**src/rtl/fault_monitor.sv**
```systemverilog
// Per-channel opcode/control sanity checker with a debounced OK/SUSPECT/FAULT
// escalation FSM, sticky per-channel flags and a saturating fault counter.
module fault_monitor #(
    parameter int NUM_CH = 2,
    parameter int THRESH = 3,
    parameter int CNT_W  = 8
) (
    input  logic                  clk,
    input  logic                  rst_n,
    input  logic [NUM_CH-1:0]     ch_valid,
    input  logic [7*NUM_CH-1:0]   opcode,
    input  logic [NUM_CH-1:0]     mem_read,
    input  logic [NUM_CH-1:0]     mem_write,
    input  logic [NUM_CH-1:0]     reg_write,
    input  logic                  fault_ack,
    output logic [NUM_CH-1:0]     fault_detected,
    output logic [NUM_CH-1:0]     ch_sticky,
    output logic                  fault_irq,
    output logic [1:0]            fault_state,
    output logic [2:0]            fault_ch,
    output logic [1:0]            fault_cause,
    output logic [CNT_W-1:0]      fault_count
);

    typedef enum logic [1:0] {
        ST_OK      = 2'b00,
        ST_SUSPECT = 2'b01,
        ST_FAULT   = 2'b10,
        ST_ILLEGAL = 2'b11
    } state_e;

    localparam logic [1:0] CAUSE_NONE     = 2'b00;
    localparam logic [1:0] CAUSE_ILLEGAL  = 2'b01;
    localparam logic [1:0] CAUSE_CONFLICT = 2'b10;
    localparam logic [1:0] CAUSE_NOACT    = 2'b11;

    state_e              state_q, state_d;
    logic [3:0]          run_q, run_d;
    logic [3:0]          run_inc;
    logic [2:0]          cap_ch_q, cap_ch_d;
    logic [1:0]          cap_cause_q, cap_cause_d;
    logic [NUM_CH-1:0]   sticky_q, sticky_d;
    logic [NUM_CH-1:0]   det_q, det_d;
    logic [CNT_W-1:0]    cnt_q, cnt_d;

    logic [NUM_CH-1:0]   ch_fault;
    logic [2*NUM_CH-1:0] ch_cause;
    logic                any_fault;
    logic                first_hit;
    logic [2:0]          first_ch;
    logic [1:0]          first_cause;
    logic                ack_clear;

    function automatic logic is_legal(input logic [6:0] op);
        case (op)
            7'b0110011, 7'b0010011, 7'b0000011, 7'b0100011, 7'b1100011,
            7'b1101111, 7'b1100111, 7'b0110111, 7'b0010111, 7'b1110011:
                is_legal = 1'b1;
            default:
                is_legal = 1'b0;
        endcase
    endfunction

    function automatic logic [1:0] decode_cause(input logic       valid,
                                                input logic [6:0] op,
                                                input logic       mr,
                                                input logic       mw,
                                                input logic       rw);
        decode_cause = CAUSE_NONE;
        if (valid) begin
            if (!is_legal(op)) begin
                decode_cause = CAUSE_ILLEGAL;
            end else if (mr && mw) begin
                decode_cause = CAUSE_CONFLICT;
            end else if (!mr && !mw && !rw &&
                         op != 7'b1100011 && op != 7'b1110011) begin
                // Branches and system ops legitimately touch neither memory nor registers.
                decode_cause = CAUSE_NOACT;
            end
        end
    endfunction

    always_comb begin
        ch_fault = '0;
        ch_cause = '0;
        for (int unsigned i = 0; i < NUM_CH; i++) begin
            ch_cause[2*i +: 2] = decode_cause(ch_valid[i], opcode[7*i +: 7],
                                              mem_read[i], mem_write[i], reg_write[i]);
            ch_fault[i] = (ch_cause[2*i +: 2] != CAUSE_NONE);
        end
    end

    assign any_fault = |ch_fault;

    always_comb begin
        first_hit   = 1'b0;
        first_ch    = '0;
        first_cause = CAUSE_NONE;
        for (int unsigned i = 0; i < NUM_CH; i++) begin
            if (!first_hit && ch_fault[i]) begin
                first_hit   = 1'b1;
                first_ch    = 3'(i);
                first_cause = ch_cause[2*i +: 2];
            end
        end
    end

    // State register
    always_ff @(posedge clk or negedge rst_n) begin
        if (!rst_n) begin
            state_q <= ST_OK;
        end else begin
            state_q <= state_d;
        end
    end

    assign run_inc = run_q + 4'd1;

    // Next-state logic
    always_comb begin
        state_d = state_q;
        case (state_q)
            ST_OK: begin
                if (any_fault) begin
                    state_d = (THRESH == 1) ? ST_FAULT : ST_SUSPECT;
                end
            end
            ST_SUSPECT: begin
                if (any_fault) begin
                    if (run_inc >= 4'(THRESH)) begin
                        state_d = ST_FAULT;
                    end
                end else begin
                    state_d = ST_OK;
                end
            end
            ST_FAULT: begin
                if (fault_ack) begin
                    state_d = ST_OK;
                end
            end
            default: state_d = ST_OK;
        endcase
    end

    assign ack_clear = (state_q == ST_FAULT) && fault_ack;

    always_comb begin
        run_d       = run_q;
        cap_ch_d    = cap_ch_q;
        cap_cause_d = cap_cause_q;
        det_d       = ch_fault;
        // New faults re-set their sticky bit even in the cycle an ack clears the rest.
        sticky_d    = (ack_clear ? '0 : sticky_q) | ch_fault;
        cnt_d       = (any_fault && cnt_q != '1) ? cnt_q + CNT_W'(1) : cnt_q;
        case (state_q)
            ST_OK: begin
                if (any_fault) begin
                    run_d       = 4'd1;
                    cap_ch_d    = first_ch;
                    cap_cause_d = first_cause;
                end
            end
            ST_SUSPECT: begin
                if (any_fault) begin
                    run_d = run_inc;
                end else begin
                    run_d       = '0;
                    cap_ch_d    = '0;
                    cap_cause_d = CAUSE_NONE;
                end
            end
            ST_FAULT: begin
                if (fault_ack) begin
                    run_d       = '0;
                    cap_ch_d    = '0;
                    cap_cause_d = CAUSE_NONE;
                end
            end
            default: begin
                run_d       = '0;
                cap_ch_d    = '0;
                cap_cause_d = CAUSE_NONE;
            end
        endcase
    end

    always_ff @(posedge clk or negedge rst_n) begin
        if (!rst_n) begin
            run_q       <= '0;
            cap_ch_q    <= '0;
            cap_cause_q <= '0;
            sticky_q    <= '0;
            det_q       <= '0;
            cnt_q       <= '0;
        end else begin
            run_q       <= run_d;
            cap_ch_q    <= cap_ch_d;
            cap_cause_q <= cap_cause_d;
            sticky_q    <= sticky_d;
            det_q       <= det_d;
            cnt_q       <= cnt_d;
        end
    end

    // Output logic
    always_comb begin
        fault_irq      = (state_q == ST_FAULT);
        fault_state    = state_q;
        fault_ch       = cap_ch_q;
        fault_cause    = cap_cause_q;
        fault_detected = det_q;
        ch_sticky      = sticky_q;
        fault_count    = cnt_q;
    end

endmodule

```
**config.mk**
```make
export PLATFORM = ihp-sg13g2
export DESIGN_NAME = fault_monitor
export DESIGN_NICKNAME = d
export VERILOG_FILES = /design/src/rtl/fault_monitor.sv
export SDC_FILE = /design/constraint.sdc
export NUM_CORES = 1
export LEC_CHECK = 0
export BUFFER_PORTS_ARGS = -buffer_cell sg13g2_buf_2
export CAP_MARGIN = 25
export CORE_UTILIZATION = 48
export CTS_CLUSTER_SIZE = 6
export DETAILED_ROUTE_END_ITERATION = 10
export PLACE_DENSITY = 0.78
export SYNTH_ARGS = -nofsm -noshare
export SYNTH_HDL_FRONTEND = slang
export SYNTH_SLANG_ARGS = --single-unit
```
**constraint.sdc**
```tcl
create_clock -name clk -period 1.1 [get_ports clk]
set_input_delay 0.11 -clock clk [delete_from_list [all_inputs] [get_ports clk]]
set_output_delay 0.11 -clock clk [all_outputs]
set_load 0.02 [all_outputs]
```
==> summary.md, run 1 <==
| Metric | Value |
|---|---|
| Critical path startpoint category | flop |
| Crit path arrival time | around 1.1 ns |
| Register-to-Register Path Depth | 6 |
| Internal power | between 2 and 2.5 mW |
| Total chip power | between 2 and 3 mW |
| Hold Path Class | in2async |
| CTS H-tree depth | 2 |
| Iter 0 DRT Violations | 96 |
| Final Skew | 0.00749 ns |
| Share of layout cells above drive strength 1 | 0.230 |
| Switching share of power | 0.310 |
| Top cell type's share of synthesized area | 0.413 |
| Die W | 107 microns |
| Cell Count, Final, Fillers Out | 239 |
| Inst Count DP | 231 |
| Buffers & Inverters on Critical Path | 0 |
| Dpl hpwl | 4080 microns |
| Pre-CTS WS | -0.0868 ns |
| Worst path cell trace | and4_1 -> and2_1 -> nand3_1 -> and3_1 -> o21ai_1 -> xnor2_1 |
| FP Rows | 18 |
| Final count of hold timing violations | 0 |
| Syn_area_per_cell | about 15 sq um |
| Distinct cell type count after synthesis | 29 |
| Outcome | completed |
| Core area | 0.00487 sq mm |
| ANT cells | 0 |
| Most frequent cells in the layout | buf_2 (44), nand2_1 (22), buf_1 (22) |
| CTS tree | built |
| Die Ht | 107 microns |
| Drt pass-1 iters | 4 |
| CTS max path bufs | 2 |
| R2r endpoint | fault_count[2]$_DFFE_PN0P_ |
| Drt wl/cell | between 20 and 25 microns |
| Fillers | 259 |
| GR Util All Layers | 0.0638 |
| Post-CTS setup buffer count | 0 |
| Comb pwr share | 0.352 |
| WL Metal3 | roughly 2100 microns |
| CTS Sinks | 21 |
| Final min period | 1.05 ns |
| Max-cap viol count | 0 |
| Final core occ | 0.632 |
| Largest net degree at the start of global routing | 9 |
| # hold bufs at CTS | 0 |
| Endpoints failing setup | 0 |
| Slowest cell on the critical path | dfrbpq_1 |
| Die area | 0.0115 sq mm |
| Area occupied by multi-input gates | around 0.0012 sq mm |
| GRT overflow | 0 |
| Vias in the first global route | 1390 |
| Fmax | 948 MHz |
| Fin. max-slew vios | 0 |
| Synthesis-to-finish area growth | 23.6% |
| TritonCTS Buffers | 5 |
| Starting Density | 0.512 |
| Flop pwr share | 0.530 |
| Routed length on Metal2 | 2750 microns |
| Post-Syn Instances | 168 |
| CP endpoint kind | flop |
| Synth Register Bits | 21 |
| CP delay by family, top | simple AND/OR/NAND/NOR gates |
| Final nets | 263 |
| Max VDD drop | 0.0119 V |
| Max-fanout violation count | 0 |
| Via Count | 1365 |
| CTS root buf | buf_4 |
| Register Area | 0.00103 sq mm |
| Routed wire length | 4910 microns |
| CTS clk-pin slew, worst paths | about 0.050 ns |
| DRC | 0 |
| Relative slew slack | 0.900 |
| Post-Syn Area | 0.00249 sq mm |
| First-pass GRT wire length | roughly 8200 microns |
| Port bufs | 42 |
| Pwr Density | slightly below 1000 mW/mm^2 |
| RD Place Congestion | approximately 0.55 |
| Worst-Margin Slew | between 0.2 and 0.3 ns |
| R2r startpoint | fault_count[3]$_DFFE_PN0P_ |
| Cts repair resizes | 0 |
| Power share of the clock group | 0.118 |
| Via density | between 5 and 6 |
| N_taps | 0 |
| Crit Path Class | reg2reg |
| Initial antenna violation count | 0 |
| Ys Warns | 1 |
| Routed wl Metal4 | 87 microns |
| CP Data Required Time | 1.16 ns |
| Largest stage delay, worst path | around 0.2 ns |
| Most common cell after layout, fill and taps aside | buf_2 |
| Largest area contributor in the netlist | dfrbpq_1 |
| Register-to-register setup slack | 0.05 ns |
| IO Count | 45 |
| Final worst-path cycle share | 0.959 |
| Setup ws final | 0.0451 ns |
| Final antenna-violating net count | 0 |
| RSZ-0062 raised after global routing | false |
| Synth area leaders | dfrbpq_1 (41%), nand2_1 (6.4%), o21ai_1 (6.2%) |
| Total leakage power | 129 nW |
| Later-pin clock latency in the skew report | around 0.19 ns |
| Crit path max fanout | 3 |
| Net Sw Power | 926 uW |
| Top routing layer in use | Metal4 |
| Sequential fraction of the synthesis area | 0.413 |
## worst max-delay path by stage
stage / slack [ns] / cells after the start / to / start
after floorplan: 0.04 / 6 / fault_count[2]$_DFFE_PN0P_ / fault_count[1]$_DFFE_PN0P_
after global placement: -0.07 / 9 / fault_cause[1]$_DFFE_PN0P_ / opcode[3]
after detailed placement: -0.09 / 9 / fault_ch[0]$_DFFE_PN0P_ / mem_write[0]
after CTS: 0.06 / 6 / fault_count[2]$_DFFE_PN0P_ / fault_count[3]$_DFFE_PN0P_
after global routing: 0.01 / 6 / fault_count[2]$_DFFE_PN0P_ / fault_count[3]$_DFFE_PN0P_
final: 0.05 / 6 / fault_count[2]$_DFFE_PN0P_ / fault_count[3]$_DFFE_PN0P_
## metal layers
metal	GRT usage	vias up
Metal5	0	-
Metal4	0	0
Metal3	0.0961	27
Metal2	0.168	604
Metal1	-	734
## synth_stat cells
| cell type | n |
|---|---|
| a21o_1 | 8 |
| a21oi_1 | 6 |
| a21oi_2 | 1 |
| a221oi_1 | 1 |
| a22oi_1 | 6 |
| and2_1 | 9 |
| and3_1 | 4 |
| and4_1 | 1 |
| buf_1 | 3 |
| buf_16 | 1 |
| buf_8 | 3 |
| dfrbpq_1 | 21 |
| inv_1 | 9 |
| inv_4 | 1 |
| inv_8 | 1 |
| mux2_1 | 2 |
| nand2_1 | 22 |
| nand2b_1 | 6 |
| nand3_1 | 7 |
| nand4_1 | 8 |
| nor2_1 | 12 |
| nor2b_1 | 4 |
| nor3_1 | 5 |
| nor4_1 | 1 |
| o21ai_1 | 17 |
| or2_1 | 2 |
| tielo | 1 |
| xnor2_1 | 4 |
| xor2_1 | 2 |
## sequential cells by signal, indices dropped and copies added, names as in the netlist
register and cells:
fault_ch 1, fault_count 8, fault_state 2, fault_detected 2, run_q 4, ch_sticky 2, fault_cause 2
## stage by stage
| step | setup TNS (ns) | hold WS (ns) | cell area [sq um] |
|---|---|---|---|
| after CTS | 0 | 0.138 | 3080 |
| after global placement | -0.253 | 0.297 | 2990 |
| final | 0 | 0.140 | 3080 |
| after detailed placement | -0.846 | 0.303 | 2990 |
| after floorplan | 0 | 0.207 | 2500 |
| after global routing | 0 | 0.137 | 3080 |
## cell families after synthesis
group | Yosys count | share of synthesized area
mux | 2 | 0.0146
xor+xnor | 6 | 0.0350
simple gates | 81 | 0.285
other cells | 1 | 0.00292
buf+inv | 18 | 0.0867
flops | 21 | 0.413
compound gates | 39 | 0.162
## power by group through the flow
| stage | combinational (mW) | sequential, mW | clock, mW |
|---|---|---|---|
| after floorplan | 0.530 | 1.70 | 0 |
| after global placement | 1.03 | 1.59 | 0 |
| after detailed placement | 1.05 | 1.60 | 0 |
| after CTS | 1.06 | 1.58 | 0.356 |
| after global routing | 1.17 | 1.62 | 0.390 |
| final | 1.05 | 1.58 | 0.351 |
## cell type report
| type | count | share of cell area |
|---|---|---|
| clock buffer | 5 | 0.0236 |
| clock inverter | 3 | 0.00531 |
| inverter | 11 | 0.0254 |
| multi-input combinational | 128 | 0.402 |
| sequential | 21 | 0.334 |
| tie | 2 | 0.00472 |
| timing repair buffer | 69 | 0.205 |
No activity file was read; power rests on OpenSTA's default activity.
==> inputs of run 2 (changes only) <==
--- a/config.mk
+++ b/config.mk
@@ -10,7 +10,7 @@
 export CORE_UTILIZATION = 48
 export CTS_CLUSTER_SIZE = 6
 export DETAILED_ROUTE_END_ITERATION = 10
-export PLACE_DENSITY = 0.78
+export PLACE_DENSITY_LB_ADDON = 0.25
 export SYNTH_ARGS = -nofsm -noshare
 export SYNTH_HDL_FRONTEND = slang
 export SYNTH_SLANG_ARGS = --single-unit
==> run 2 against run 1 <==
Net effect: sequential share of layout area is 0.38 points higher; total power hardly changed; non-clock buffer count is 4 lower; sequential cell count stayed put; final cell count is 1.7% lower; largest cell class unchanged; hold slack better by 0.014 ns; largest power group unchanged; routed wire length is 2.0% higher; sequential power hardly changed; critical path type unchanged; utilization is 0.60 points lower.
==> summary.md, run 2 (synthesis results as in run 1) <==
| Metric | Value |
|---|---|
| ANT cells | 0 (unchanged) |
| Routed length on Metal2 | 2960 microns (+7.9%) |
| Final antenna-violating net count | 0 (unchanged) |
| Max-fanout violation count | 0 (unchanged) |
| DRC | 0 (unchanged) |
| R2r startpoint | fault_count[1]$_DFFE_PN0P_ |
| Max VDD drop | 0.00565 V (-52%) |
| Pre-CTS WS | -0.0698 ns (+0.0170 ns) |
| WL Metal3 | 1880 microns (-9.1%) |
| Register-to-Register Path Depth | 6 (unchanged) |
| Routed wl Metal4 | 155 microns (+78%) |
| Metal4 GRT Util | 0 (unchanged) |
| Final nets | 259 (-1.5%) |
| Crit path arrival time | 1.06 ns (-0.05 ns) |
| Worst-Margin Slew | 0.253 ns (+0.00242 ns) |
| GRT overflow | 0 (unchanged) |
| Endpoints failing setup | 0 (unchanged) |
| GRT busiest layer | Metal2 |
| CP most frequent cell | and2_1 |
| GR Util All Layers | 0.0638 (unchanged) |
| Critical path startpoint category | flop |
| Initial antenna violation count | 0 (unchanged) |
| Final worst-path cycle share | 0.907 (-0.0521) |
| Drt pass-1 iters | 4 (unchanged) |
| Final Skew | 0.00123 ns (-0.00626 ns) |
| Register Area | 0.00103 sq mm (+0.18%) |
| Die area | 0.0115 sq mm (unchanged) |
| CTS H-tree depth | 2 (unchanged) |
| Most common cell after layout, fill and taps aside | buf_2 |
| Register-to-register setup slack | 0.10 ns (+0.06 ns) |
| Outcome | completed |
| Share of layout cells above drive strength 1 | 0.234 (+0.00392) |
| Core area | 0.00487 sq mm (unchanged) |
| Drt wl/cell | 21.3 microns (+3.7%) |
| Port bufs | 42 (unchanged) |
| IO Count | 45 (unchanged) |
| Relative slew slack | 0.899 (-0.000966) |
| Slowest cell on the critical path | dfrbpq_1 |
| Final core occ | 0.626 (-0.00597) |
| Synthesis-to-finish area growth | 22.4% |
| Setup ws final | 0.102 ns (+0.0573 ns) |
| Final min period | 0.998 ns (-0.0573 ns) |
| FP Rows | 18 (unchanged) |
| Worst path cell trace | and4_1 -> and2_1 -> nand3_1 -> and2_1 -> o21ai_1 -> xnor2_1 |
| Hold Path Class | in2async |
| CTS max path bufs | 2 (unchanged) |
| Starting Density | 0.512 (unchanged) |
| Die W | 107 microns (unchanged) |
| # hold bufs at CTS | 0 (unchanged) |
| Most frequent cells in the layout | buf_2 (43), nand2_1 (22), dfrbpq_1 (20) |
| Largest stage delay, worst path | 0.20 ns (about the same) |
| RSZ-0062 raised after global routing | false |
| Later-pin clock latency in the skew report | 0.19 ns (about the same) |
| Routed wire length | 5000 microns (+2.0%) |
| RD Place Congestion | 0.472 (-15%) |
| Final count of hold timing violations | 0 (unchanged) |
| Pwr Density | 979 mW/mm^2 (+0.99%) |
| Fmax | 1000 MHz (+5.7%) |
| Crit Path Class | reg2reg |
| Vias in the first global route | 1326 (-4.6%) |
| Metal2 Use GR | 0.173 (+0.00557) |
| Die Ht | 107 microns (unchanged) |
| CP Data Required Time | 1.16 ns (about the same) |
| Via Count | 1359 (-0.44%) |
| Crit path max fanout | 3 (unchanged) |
| TritonCTS Buffers | 5 (unchanged) |
| Iter 0 DRT Violations | 64 (-33%) |
| Dpl hpwl | 4080 microns (+0.13%) |
| N_taps | 0 (unchanged) |
| Via density | 5.78 (+1.3%) |
| Fin Hold WS | 0.154 ns (+0.0140 ns) |
| R2r endpoint | fault_count[1]$_DFFE_PN0P_ |
| GR Util Metal3 | 0.0919 (-0.00424) |
| First-pass GRT wire length | 7940 microns (-3.0%) |
| Fillers | 286 (+10%) |
| Area occupied by multi-input gates | 0.00124 sq mm (unchanged) |
| Max-cap viol count | 0 (unchanged) |
| CTS clk-pin slew, worst paths | 0.04 ns (about the same) |
| CTS root buf | buf_4 |
| Total leakage power | 126 nW (-2.2%) |
| Largest net degree at the start of global routing | 9 (unchanged) |
| Max reg flops | 8 (unchanged) |
| CTS Sinks | 21 (unchanged) |
| CTS tree | built |
| CP endpoint kind | flop |
| Fin. max-slew vios | 0 (unchanged) |
==> run 2: report_power, final <==
group	total [mW]	internal [mW]	switching, mW
combinational	1.04	0.473	0.563
clock	0.353	0.176	0.177
sequential	1.60	1.41	0.185
total	2.99	2.06	0.925
==> run 2: cell type report <==
type	instances	share of cell area
Multi-Input combinational cell	128	0.406
Sequential cell	21	0.338
Timing Repair Buffer	65	0.196
Inverter	11	0.0256
Clock buffer	5	0.0238
Clock inverter	3	0.00536
Tie cell	2	0.00476
==> run 2: stage by stage <==
stage / setup TNS, ns / power (mW) / cell area (sq um) / cells
floorplan: 0 / 2.23 / 2500 / 169
global placement: -0.269 / 2.61 / 2950 / 226
detailed placement: -0.494 / 2.64 / 2950 / 226
CTS: 0 / 3.00 / 3040 / 234
global route: 0 / 3.19 / 3050 / 235
finish: 0 / 2.99 / 3050 / 235
==> run 2: layer usage <==
layer   vias up  part of all wire
Metal5        -                 0
Metal4        0             0.031
Metal3       33              0.38
Metal2      599              0.59
Metal1      727                 -
==> run 2: worst max-delay path: cells and delay by family (launching register included) <==
family / cells / cell delay [ns]
AOI/OAI and AO/OA: 1 / 0.05
xor gates and xnor gates: 1 / 0.12
and+or+nand+nor: 4 / 0.50
DFF: 1 / 0.20
==> run 2: repair_timing <==
action	in CTS	in global routing
setup buffers	0	1
resized for setup	0	1
endpoints found under the setup margin	0	4
==> run 2: worst max path at each step <==
stage | from | end | slack (ns)
6_report | fault_count[1]$_DFFE_PN0P_ | fault_count[1]$_DFFE_PN0P_ | 0.10
5_1_grt | fault_count[0]$_DFFE_PN0P_ | fault_count[1]$_DFFE_PN0P_ | 0.006
4_1_cts | fault_count[3]$_DFFE_PN0P_ | fault_count[2]$_DFFE_PN0P_ | 0.09
3_5_place_dp | opcode[3] | fault_ch[0]$_DFFE_PN0P_ | -0.07
3_3_place_gp | opcode[3] | fault_ch[0]$_DFFE_PN0P_ | -0.06
2_1_floorplan | fault_count[1]$_DFFE_PN0P_ | fault_count[2]$_DFFE_PN0P_ | 0.04
